`config.mk`:
```
export PLATFORM = ihp-sg13g2
export DESIGN_NAME = reg_scoreboard
export DESIGN_NICKNAME = d
export VERILOG_FILES = /design/src/rtl/reg_scoreboard.sv
export SDC_FILE = /design/constraint.sdc
export NUM_CORES = 1
export LEC_CHECK = 0
export BUFFER_PORTS_ARGS = -buffer_cell sg13g2_buf_4
export CAP_MARGIN = 15
export CORE_MARGIN = 24
export CORE_UTILIZATION = 61
export DETAILED_ROUTE_END_ITERATION = 6
export MAX_ROUTING_LAYER = Metal4
export PLACE_DENSITY = 0.83
export SLEW_MARGIN = 40
export SYNTH_ARGS = -nofsm -noshare
export SYNTH_HDL_FRONTEND = slang
export SYNTH_SLANG_ARGS = --single-unit
```
`constraint.sdc`:
```
create_clock -name clk -period 2.5 [get_ports clk]
set_input_delay 0.125 -clock clk [delete_from_list [all_inputs] [get_ports clk]]
set_output_delay 0.125 -clock clk [all_outputs]
set_load 0.005 [all_outputs]
```
`src/rtl/reg_scoreboard.sv`:
```
`default_nettype none
// ============================================================================
// Module   : reg_scoreboard
// Purpose  : Per-GPR in-flight write tracker between decode and register read.
//            Stalls decode while a needed source has outstanding producers,
//            counts dispatched writes up and completed writebacks down, and
//            flags writebacks to registers with nothing pending.
// Revision : 1.0 - initial release
// ============================================================================
module reg_scoreboard #(
  parameter int CNT_W = 2
) (
  input  logic       clk,
  input  logic       rst_n,
  input  logic       dec_valid,
  input  logic       pipe_stall,
  input  logic       flush,
  input  logic       in1_needed,
  input  logic       in2_needed,
  input  logic       in3_needed,
  input  logic       in4_needed,
  input  logic [2:0] in1,
  input  logic [2:0] in2,
  input  logic [2:0] in3,
  input  logic [2:0] in4,
  input  logic       eax_needed,
  input  logic       esp_needed,
  input  logic       ld_reg1,
  input  logic       ld_reg2,
  input  logic       ld_reg3,
  input  logic [2:0] dreg1,
  input  logic [2:0] dreg2,
  input  logic [2:0] dreg3,
  input  logic       wb_ld1,
  input  logic       wb_ld2,
  input  logic       wb_ld3,
  input  logic [2:0] wb_dreg1,
  input  logic [2:0] wb_dreg2,
  input  logic [2:0] wb_dreg3,
  output logic       dep_stall,
  output logic       dispatch,
  output logic [7:0] busy_vec,
  output logic       sb_err
);

  // Sums carry two extra bits so cnt + alloc (alloc <= 3) never wraps.
  localparam int               SUM_W     = CNT_W + 2;
  localparam logic [SUM_W-1:0] C_CNT_MAX = SUM_W'((1 << CNT_W) - 1);

  logic [CNT_W-1:0] r_cnt [8];
  logic [7:0]       r_busy;
  logic             r_sb_err;

  logic [1:0]       w_alloc   [8];
  logic [1:0]       w_rel     [8];
  logic [CNT_W-1:0] w_rel_eff [8];
  logic [SUM_W-1:0] w_net     [8];
  logic [CNT_W-1:0] w_cnt_nxt [8];
  logic [7:0]       w_nz;
  logic [7:0]       w_ovf_vec;
  logic [7:0]       w_uflow_vec;
  logic             w_src_busy;
  logic             w_ovf;
  logic             w_dispatch;

  // Per-register alloc/release tallies with clamped release, overflow and underflow
  always_comb begin
    for (int r = 0; r < 8; r++) begin
      w_alloc[r]     = 2'(ld_reg1 && (dreg1 == 3'(r)))
                     + 2'(ld_reg2 && (dreg2 == 3'(r)))
                     + 2'(ld_reg3 && (dreg3 == 3'(r)));
      w_rel[r]       = 2'(wb_ld1 && (wb_dreg1 == 3'(r)))
                     + 2'(wb_ld2 && (wb_dreg2 == 3'(r)))
                     + 2'(wb_ld3 && (wb_dreg3 == 3'(r)));
      w_uflow_vec[r] = SUM_W'(w_rel[r]) > SUM_W'(r_cnt[r]);
      w_rel_eff[r]   = w_uflow_vec[r] ? r_cnt[r] : CNT_W'(w_rel[r]);
      w_net[r]       = SUM_W'(r_cnt[r]) - SUM_W'(w_rel_eff[r]) + SUM_W'(w_alloc[r]);
      w_ovf_vec[r]   = (w_alloc[r] != 2'd0) && (w_net[r] > C_CNT_MAX);
      w_nz[r]        = (r_cnt[r] != '0);
    end
  end

  // Source test looks only at registered counts: a same-cycle writeback does not bypass
  assign w_src_busy = (in1_needed && w_nz[in1]) | (in2_needed && w_nz[in2])
                    | (in3_needed && w_nz[in3]) | (in4_needed && w_nz[in4])
                    | (eax_needed && w_nz[0])   | (esp_needed && w_nz[4]);
  assign w_ovf      = |w_ovf_vec;
  assign dep_stall  = dec_valid & (w_src_busy | w_ovf);
  assign w_dispatch = dec_valid & ~dep_stall & ~pipe_stall;
  assign dispatch   = w_dispatch;

  // Next counter value: clamped release, plus allocation only when dispatching
  always_comb begin
    for (int r = 0; r < 8; r++) begin
      w_cnt_nxt[r] = CNT_W'(SUM_W'(r_cnt[r]) - SUM_W'(w_rel_eff[r])
                   + (w_dispatch ? SUM_W'(w_alloc[r]) : '0));
    end
  end

  // Pending counters and busy mirror; flush clears everything and suppresses allocation
  always_ff @(posedge clk or negedge rst_n) begin
    if (!rst_n) begin
      for (int r = 0; r < 8; r++) r_cnt[r] <= '0;
      r_busy <= 8'h00;
    end else if (flush) begin
      for (int r = 0; r < 8; r++) r_cnt[r] <= '0;
      r_busy <= 8'h00;
    end else begin
      for (int r = 0; r < 8; r++) begin
        r_cnt[r]  <= w_cnt_nxt[r];
        r_busy[r] <= (w_cnt_nxt[r] != '0);
      end
    end
  end

  // Sticky underflow flag: only reset clears it, flush leaves it alone
  always_ff @(posedge clk or negedge rst_n) begin
    if (!rst_n) begin
      r_sb_err <= 1'b0;
    end else if (!flush && (|w_uflow_vec)) begin
      r_sb_err <= 1'b1;
    end
  end

  assign busy_vec = r_busy;
  assign sb_err   = r_sb_err;

endmodule
`default_nettype wire

```
==> results of run 1 <==
==> logic make-up after synthesis <==
logic type | after synthesis | share of synthesized area
AND/OR/NAND/NOR | 318 | 0.435
AO/OA/AOI/OAI | 126 | 0.187
buffers and inverters | 58 | 0.0711
XOR/XNOR | 36 | 0.0797
flip-flops | 25 | 0.187
multiplexers | 11 | 0.0396
==> area by class of cell <==
cell class | instances | area, sq um | area share
Multi-Input combinational cell | 491 | 4870 | 0.669
Sequential cell | 25 | 1220 | 0.168
Timing Repair Buffer | 78 | 983 | 0.135
Inverter | 20 | 109 | 0.0150
Clock buffer | 5 | 72.6 | 0.00998
Clock inverter | 3 | 16.3 | 0.00224
==> per-layer routing <==
metal / vias up / global-route usage / routed length (microns)
Metal1: 2122 / - / -
Metal2: 1947 / 0.238 / 7400
Metal3: 280 / 0.149 / 7420
Metal4: 0 / 0.00505 / 1690
Metal5: - / - / 0
==> flip-flops by register name, indices dropped and copies added, names as in the netlist <==
name / count
busy_vec: 8
r_cnt: 16
sb_err: 1
==> Yosys cell counts <==
cell | n | area [sq um]
nor2_1 | 64 | 464
nand2_1 | 61 | 443
o21ai_1 | 56 | 508
a21oi_1 | 41 | 372
nor3_1 | 36 | 327
buf_1 | 29 | 210
and2_1 | 25 | 227
dfrbpq_1 | 25 | 1220
nand4_1 | 24 | 261
xnor2_1 | 24 | 348
nand3_1 | 23 | 209
inv_1 | 20 | 109
nand2b_1 | 18 | 163
nor2b_1 | 18 | 163
a21o_1 | 13 | 165
a22oi_1 | 13 | 141
xor2_1 | 12 | 174
and3_1 | 9 | 114
nor4_1 | 9 | 98.0
or2_1 | 9 | 81.6
mux2_1 | 8 | 145
nand3b_1 | 7 | 88.9
buf_4 | 4 | 58.1
or3_1 | 4 | 50.8
a221oi_1 | 3 | 43.5
and4_1 | 3 | 43.5
buf_8 | 3 | 70.8
mux4_1 | 3 | 114
buf_2 | 2 | 18.1
nand2b_2 | 2 | 29.0
nor2b_2 | 2 | 25.4
or4_1 | 2 | 29.0
nor3_2 | 1 | 16.3
nor4_2 | 1 | 21.8
==> power by group through the flow <==
| stage | Sequential [W] | Combinational, W | Clock [W] |
|---|---|---|---|
| CTS | 0.000552 | 0.000249 | 0.000192 |
| floorplan | 0.000557 | 0.000157 | 0 |
| global route | 0.000552 | 0.000275 | 0.000207 |
| detailed placement | 0.000561 | 0.000248 | 0 |
| finish | 0.000552 | 0.000252 | 0.000189 |
| global placement | 0.000561 | 0.000240 | 0 |
==> worst min path at each step <==
stage	startpoint	endpoint	slack, ns	cells past startpoint
after floorplan	rst_n	busy_vec[0]	0.22	0
after global placement	flush	r_cnt[8]	0.28	2
after detailed placement	flush	r_cnt[8]	0.28	2
after CTS	flush	r_cnt[10]	0.05	2
after global routing	flush	r_cnt[10]	0.05	2
final	flush	r_cnt[10]	0.06	2
==> layout by cell type, fill, tap and decap left out, types with 23 or more instances in the layout <==
master,Yosys,final
nor2_1,64,64
buf_4,4,62
nand2_1,61,61
o21ai_1,56,56
a21oi_1,41,41
nor3_1,36,36
and2_1,25,25
dfrbpq_1,25,25
xnor2_1,24,24
nand4_1,24,24
inv_1,20,23
nand3_1,23,23
==> stage by stage <==
stage | hold WS [ns] | util
after detailed placement | 0.278 | 0.705
after CTS | 0.0546 | 0.714
after global routing | 0.0481 | 0.714
after floorplan | 0.222 | -
after global placement | 0.277 | 0.705
final | 0.0589 | 0.714
==> results_dict.tcl, run 1 <==
set metrics [dict create \
    cts_buffers 5 \
    crit_cells 11 \
    ys_ff_latch 25 \
    critPathMostFrequentCell "nand3_1" \
    tritoncts "built" \
    critPathTopFamily "simple AND/OR/NAND/NOR gates" \
    worst_setup_path_end_kind "register" \
    powerDensity_nw_per_um2 136 \
    crit_buf_inv 1 \
    post-place-ws_ns 0.178 \
    cp.arrival_ns 2.26 \
    avgViaCountPerCell 6.99 \
    io_buffers 57 \
    routed_wl_microns 16500 \
    p_seq_frac 0.556 \
    dpl-instance-area_sq_um 7190 \
    cp-start-kind "register" \
    fin_skew_ns 0.00932 \
    cts_setup_buffers 0 \
    synth_nets 621 \
    drtIter0Drc 409 \
    crit_end "r_cnt[3]" \
    setup_slack_ns 0.326 \
    worstPathRequired_ns 2.59 \
    wl_per_cell_microns 26.6 \
    leakage_nw 214 \
    first_pass_iters 5 \
    fin_crit_ns 2.17 \
    path_max_fanout 8 \
    synth.distinct_cells 34 \
    worst_slew_pin_slew_ns 0.465 \
    fmax_mhz 460 \
    cts_root_buffer "buf_4" \
    slew_headroom 0.814 \
    cp_cell_sequence "nor2_1 -> o21ai_1 -> a22oi_1 -> nand3_1 -> or4_1 -> nor4_1 -> nand3_1 -> nor3_2 -> buf_2 -> nand4_1 -> a21oi_1" \
    num_rows 26 \
    internal_power_w 0.000738 \
    crit_path_top_delay_cell "nor3_2" \
    core_area_sq_um 10200 \
    ctsHoldBuffers 0 \
    critPathLaunch "r_cnt[14]" \
    ff2ff_path_depth 11 \
    grt_pass1_vias 3965 \
    clock_latency_ns 0.21 \
    crit_path_max_incr_delay_ns 0.29 \
    start_util 0.644 \
    hold_class "primary input to register" \
    grtUsageTotal 0.132 \
    drc_errors 0 \
    antenna_found_initial 0 \
    clock_sinks 25 \
    peakVddDrop_v 0.00210 \
    antenna_cells 0 \
    finalSetupTns_ns 0 \
    r2r-end "r_cnt[3]" \
    drive_gt1_frac 0.113 \
    synth_cells 574 \
    tap_cells 0 \
    reg2reg_from "r_cnt[14]" \
    setup_viol 0 \
    area_delta_synth_final_pct 10.9 \
    slew_violations 0 \
    htreeDepth 2 \
    die-height_microns 152 \
    overflow 0 \
    p_sw_frac 0.257 \
    clockBufferDepth 2 \
    path_class "register to register" \
    fillers 555 \
    vias 4349 \
    yosysSeqAreaShare 0.187 \
    switchingPower_w 0.000255 \
    die_width_microns 152 \
    r2r_slack_ns 0.33 \
    gp_congestion 0.697 \
    drtAntennaViolNets 0 \
    comb_power_share 0.254 \
    final_hold_viol_count 0 \
    rsz0062_at_grt "false" \
    synth_area_sq_um 6560 \
    nNetsFinal 668 \
    outcome "finished clean" \
    stdcell_count 622 \
    grt_pass1_wl_microns 25600 \
    die_area_sq_um 23000 \
    finalCritPeriodShare 0.870 \
    cts_resized 0 \
    power_w 0.000993 \
    clkPwrFrac 0.190 \
    ioPinCount 58 \
    cap_viol_max_count 0 \
    hpwl_microns 13900 \
    dp_cells 614 \
    path_clk_slew_ns 0.06 \
    grt_max_degree 9 \
    synth_warnings 1 \
    drv_fanout 0 \
    syn_avg_cell_area_sq_um 11.4 \
    design_area_sq_um 7270 \
]
No activity file was read; power rests on OpenSTA's default activity.
==> run 2: changes to the inputs <==
--- a/config.mk
+++ b/config.mk
@@ -7,11 +7,12 @@
 export LEC_CHECK = 0
 export BUFFER_PORTS_ARGS = -buffer_cell sg13g2_buf_4
 export CAP_MARGIN = 15
+export CORE_ASPECT_RATIO = 1.75
 export CORE_MARGIN = 24
 export CORE_UTILIZATION = 61
 export DETAILED_ROUTE_END_ITERATION = 6
 export MAX_ROUTING_LAYER = Metal4
-export PLACE_DENSITY = 0.83
+export PLACE_DENSITY = 0.85
 export SLEW_MARGIN = 40
 export SYNTH_ARGS = -nofsm -noshare
 export SYNTH_HDL_FRONTEND = slang
==> run 2 against run 1 <==
Combinational power barely moved. Highest routed layer unchanged. Critical endpoint is now dispatch. Critical path depth rose by 2. Non-clock buffer count rose by 2. Via count rose by 4.1%. Critical path type is now primary input to output pin.
==> results_dict.tcl, run 2 (same netlist as run 1, synthesis figures left out) <==
set metrics [dict create \
    outcome "finished clean" \
    slew_violations 0 \
    grt_pass1_vias 3904 \
    path_max_fanout 8 \
    grtUsageTotal 0.137 \
    vias 4528 \
    switchingPower_w 0.000237 \
    grt_max_degree 9 \
    cts_resized 0 \
    slew_headroom 0.860 \
    p_seq_frac 0.567 \
    first_pass_iters 5 \
    area_delta_synth_final_pct 11.1 \
    tap_cells 0 \
    start_util 0.634 \
    utilization 0.704 \
    finalCritPeriodShare 0.924 \
    num_rows 35 \
    largest_reg_flops 16 \
    die_width_microns 126 \
    nNetsFinal 670 \
    cts_setup_buffers 0 \
    reg2reg_from "r_cnt[14]" \
    ff2ff_path_depth 12 \
    antenna_cells 0 \
    path_clk_slew_ns 0.05 \
    clock_latency_ns 0.20 \
    hpwl_microns 14600 \
    overflow 0 \
    clock_sinks 25 \
    cp-start-kind "primary input" \
    dpl-instance-area_sq_um 7200 \
    rsz0062_at_grt "false" \
    stdcell_count 624 \
    hold_class "primary input to asynchronous set/reset pin" \
    internal_power_w 0.000739 \
    path_class "primary input to output pin" \
    drv_fanout 0 \
    die_area_sq_um 23400 \
    cp.arrival_ns 2.18 \
    routed_wl_microns 16900 \
    avgViaCountPerCell 7.26 \
    finalSetupTns_ns 0 \
    antenna_found_initial 0 \
    dp_cells 616 \
    drtIter0Drc 434 \
    worstPathRequired_ns 2.38 \
    cts_root_buffer "buf_4" \
    fin_crit_ns 2.31 \
    ctsHoldBuffers 0 \
    drive_gt1_frac 0.111 \
    final_common_cell "nor2_1" \
    design_area_sq_um 7290 \
    wl_per_cell_microns 27.1 \
    fin_skew_ns 0.00533 \
    drtAntennaViolNets 0 \
    cts_buffers 5 \
    die-height_microns 185 \
    setup_viol 0 \
    worst_setup_path_end_kind "output pin" \
    final_hold_viol_count 0 \
    r2r_slack_ns 0.31 \
    io_buffers 57 \
    clkPwrFrac 0.172 \
    gp_congestion 0.683 \
    comb_power_share 0.261 \
    htreeDepth 2 \
    grt_pass1_wl_microns 26000 \
    fmax_mhz 433 \
    worst_slew_pin_slew_ns 0.351 \
    r2r-end "r_cnt[2]" \
    drc_errors 0 \
    cap_viol_max_count 0 \
    layout_common_cells "64 x nor2_1, 62 x buf_4, 61 x nand2_1, 56 x o21ai_1, 41 x a21oi_1" \
    leakage_nw 219 \
    regMostFlops "r_cnt" \
    powerDensity_nw_per_um2 134 \
    power_w 0.000976 \
    ioPinCount 58 \
    core_area_sq_um 10400 \
    p_sw_frac 0.242 \
    peakVddDrop_v 0.000992 \
    clockBufferDepth 2 \
    tritoncts "built" \
]
-- run 2: routing by layer --
layer   routed length (microns)  part of all wire  global-route usage  vias up
Metal2                     8240              0.49               0.285     2057
Metal1                        -                 -                   -     2122
Metal4                     2440              0.14              0.0128        0
Metal3                     6220              0.37               0.119      349
Metal5                        0                 0                   -        -
-- run 2: power by group through the flow --
| stage | clock network (W) | registers [W] | logic (W) |
|---|---|---|---|
| 2_1_floorplan | 0 | 0.000557 | 0.000157 |
| 3_3_place_gp | 0 | 0.000560 | 0.000243 |
| 3_5_place_dp | 0 | 0.000561 | 0.000250 |
| 4_1_cts | 0.000169 | 0.000553 | 0.000251 |
| 5_1_grt | 0.000187 | 0.000553 | 0.000278 |
| 6_report | 0.000167 | 0.000553 | 0.000255 |
-- run 2: worst max path at each step --
stage | start | to | slack [ns] | cells after the start
after global placement | wb_dreg3[2] | r_cnt[3] | 0.23 | 13
after detailed placement | wb_dreg3[1] | r_cnt[2] | 0.10 | 14
after global routing | wb_dreg3[1] | dispatch | 0.04 | 13
after floorplan | wb_dreg3[1] | r_cnt[6] | 0.65 | 12
after CTS | wb_dreg3[1] | dispatch | 0.22 | 13
final | wb_dreg3[1] | dispatch | 0.19 | 13
-- run 2: cell type report --
| cell class | count | area [sq um] |
|---|---|---|
| multi-input cells | 491 | 4870 |
| fillers | 585 | 3060 |
| flip-flops and latches | 25 | 1220 |
| repair buffers | 80 | 996 |
| inverters | 20 | 109 |
| clock buffers | 5 | 72.6 |
| clock inverters | 3 | 16.3 |
-- run 2: worst max-delay path: stages --
cell	delay, ns
buf_4	0.07
buf_1	0.15
nand2b_2	0.12
or4_1	0.33
and3_1	0.12
o21ai_1	0.10
nand3_1	0.21
a22oi_1	0.16
nand4_1	0.24
nor3_2	0.15
buf_2	0.15
buf_1	0.14
buf_4	0.12
-- run 2: through the flow --
| step | hold WS [ns] | worst slack (ns) |
|---|---|---|
| 6_report | 0.107 | 0.190 |
| 5_1_grt | 0.0921 | 0.0426 |
| 4_1_cts | 0.105 | 0.223 |
| 3_5_place_dp | 0.280 | 0.101 |
| 3_3_place_gp | 0.278 | 0.231 |
| 2_1_floorplan | 0.222 | 0.654 |
==> run 3: changes to the inputs <==
--- a/config.mk
+++ b/config.mk
@@ -7,7 +7,6 @@
 export LEC_CHECK = 0
 export BUFFER_PORTS_ARGS = -buffer_cell sg13g2_buf_4
 export CAP_MARGIN = 15
-export CORE_ASPECT_RATIO = 1.75
 export CORE_MARGIN = 24
 export CORE_UTILIZATION = 61
 export DETAILED_ROUTE_END_ITERATION = 6
==> run 3 against run 2 <==
Sequential power about the same. Flip-flop and latch count stayed put. Clock-buffer cell count is the same. Cell count did not move. Core utilization rose by 1.1 points. First-iteration DRC count increased by 2.8%. Via count fell by 3.2%. Critical path depth shrank 2. Die area decreased by 1.7%. Total power is 0.97% higher. Clock power increased by 8%. Combinational power hardly changed. Largest cell class unchanged. Largest power group unchanged.
==> results_dict.tcl, run 3 (same netlist as run 1, synthesis figures left out) <==
set metrics [dict create \
    final_common_cell "nor2_1" \
    powerDensity_nw_per_um2 135 \
    worst_slew_pin_slew_ns 0.450 \
    leakage_nw 219 \
    grt_pass1_vias 4041 \
    internal_power_w 0.000738 \
    cp.arrival_ns 2.15 \
    drtAntennaViolNets 0 \
    clock_latency_ns 0.20 \
    rsz0062_at_grt "false" \
    core_area_sq_um 10200 \
    hpwl_microns 13700 \
    fin_crit_ns 2.27 \
    largest_reg_flops 16 \
    p_seq_frac 0.561 \
    cts_root_buffer "buf_4" \
    slew_headroom 0.820 \
    grtUsageTotal 0.132 \
    top_layer "Metal4" \
    tritoncts "built" \
    cts_buffers 5 \
    worstHoldStart "flush" \
    path_clk_slew_ns 0.05 \
    final_hold_viol_count 0 \
    drive_gt1_frac 0.109 \
    drc_errors 0 \
    fmax_mhz 440 \
    setup_viol 0 \
    crit_path_top_delay_cell "xnor2_1" \
    regMostFlops "r_cnt" \
    switchingPower_w 0.000247 \
    wl_metal3_microns 7200 \
    ioPinCount 58 \
    num_rows 26 \
    first_pass_iters 5 \
    start_util 0.644 \
    holdPathEnd "r_cnt[15]" \
    clockBufferDepth 2 \
    area_delta_synth_final_pct 11.1 \
    ff2ff_path_depth 11 \
    slew_violations 0 \
    p_sw_frac 0.251 \
    antenna_cells 0 \
    antenna_found_initial 0 \
    r2r_slack_ns 0.31 \
    path_class "primary input to output pin" \
    die_width_microns 152 \
    gp_congestion 0.701 \
    avgViaCountPerCell 7.02 \
    metal2_length_microns 7820 \
    r2r-end "r_cnt[9]" \
    cp-start-kind "primary input" \
    dpl-instance-area_sq_um 7200 \
    clkPwrFrac 0.182 \
    fillers 542 \
    vias 4381 \
    wl_per_cell_microns 26.1 \
    htreeDepth 2 \
    worst_setup_path_end_kind "output pin" \
    overflow 0 \
    worstPathRequired_ns 2.38 \
    die_area_sq_um 23000 \
    metal4_length_microns 1290 \
    die-height_microns 152 \
    crit_path_max_incr_delay_ns 0.30 \
    design_area_sq_um 7280 \
    grt_max_degree 9 \
    path_max_fanout 6 \
    cp_cell_sequence "buf_4 -> nand2b_1 -> nor3_1 -> xnor2_1 -> xnor2_1 -> mux2_1 -> a22oi_1 -> nand4_1 -> nor3_2 -> buf_1 -> buf_4" \
    tap_cells 0 \
    ctsHoldBuffers 0 \
    finalSetupTns_ns 0 \
    grt_pass1_wl_microns 26000 \
    hold_class "primary input to register" \
    io_buffers 57 \
    nNetsFinal 670 \
    reg2reg_from "r_cnt[14]" \
    hold_depth 2 \
    cts_setup_buffers 0 \
    layout_common_cells "64 x nor2_1, 62 x buf_4, 61 x nand2_1, 56 x o21ai_1, 41 x a21oi_1" \
    routed_wl_microns 16300 \
    outcome "finished clean" \
    drtIter0Drc 446 \
    fin_skew_ns 0.0112 \
    clock_sinks 25 \
    drv_fanout 0 \
    peakVddDrop_v 0.00214 \
    finalCritPeriodShare 0.909 \
    cap_viol_max_count 0 \
    comb_power_share 0.257 \
]
[run 3: changes by cell type in the layout (fill, tap and decap cells not counted)]
cell   delta
buf_1     +1
buf_2     -1
[run 3: through the flow]
stage / cells / hold slack (ns) / setup WS, ns / power, W / utilization
after detailed placement: 616 / 0.279 / 0.140 / 0.000809 / 0.706
after global routing: 624 / 0.0701 / 0.00776 / 0.00102 / 0.715
final: 624 / 0.0740 / 0.226 / 0.000985 / 0.715
after global placement: 616 / 0.277 / 0.188 / 0.000801 / 0.706
after floorplan: 574 / 0.222 / 0.654 / 0.000715 / -
after CTS: 624 / 0.0676 / 0.204 / 0.000981 / 0.715
[run 3: layout make-up]
class                      count  area (sq um)  share of cell area
sequential                    25          1220               0.168
inverter                      20           109              0.0149
multi-input combinational    491          4870               0.668
clock inverter                 3          16.3             0.00224
clock buffer                   5          72.6             0.00996
timing repair buffer          80           994               0.136
[run 3: metal layers]
layer / vias up / GRT usage
Metal5: - / -
Metal4: 0 / 0.00214
Metal3: 241 / 0.145
Metal2: 2016 / 0.246
Metal1: 2124 / -
[run 3: timing repair]
action / CTS / global route
gates resized for setup: 0 / 0
hold endpoints to repair: 0 / 0
setup endpoints to repair: 0 / 1
[run 3: worst max path at each step]
stage	startpoint	slack (ns)	end	cells after the start
2_1_floorplan	wb_dreg3[1]	0.65	r_cnt[6]	12
3_3_place_gp	wb_dreg1[1]	0.19	r_cnt[9]	13
3_5_place_dp	wb_dreg1[1]	0.14	r_cnt[9]	13
4_1_cts	r_cnt[14]	0.20	dispatch	10
5_1_grt	r_cnt[14]	0.008	dispatch	10
6_report	wb_dreg1[2]	0.23	dispatch	11
[run 3: power by group through the flow]
stage | clock network (W) | logic, W | registers (W)
final | 0.000180 | 0.000253 | 0.000552
after global routing | 0.000195 | 0.000277 | 0.000553
after CTS | 0.000180 | 0.000249 | 0.000552
after detailed placement | 0 | 0.000248 | 0.000561
after global placement | 0 | 0.000240 | 0.000561
after floorplan | 0 | 0.000157 | 0.000557
[run 3: worst max-delay path: cells and delay by family]
| family | cells | cell delay [ns] |
|---|---|---|
| buffers and inverters | 3 | 0.38 |
| AND/OR/NAND/NOR | 4 | 0.78 |
| XOR/XNOR | 2 | 0.53 |
| multiplexers | 1 | 0.22 |
| AO/OA/AOI/OAI | 1 | 0.10 |
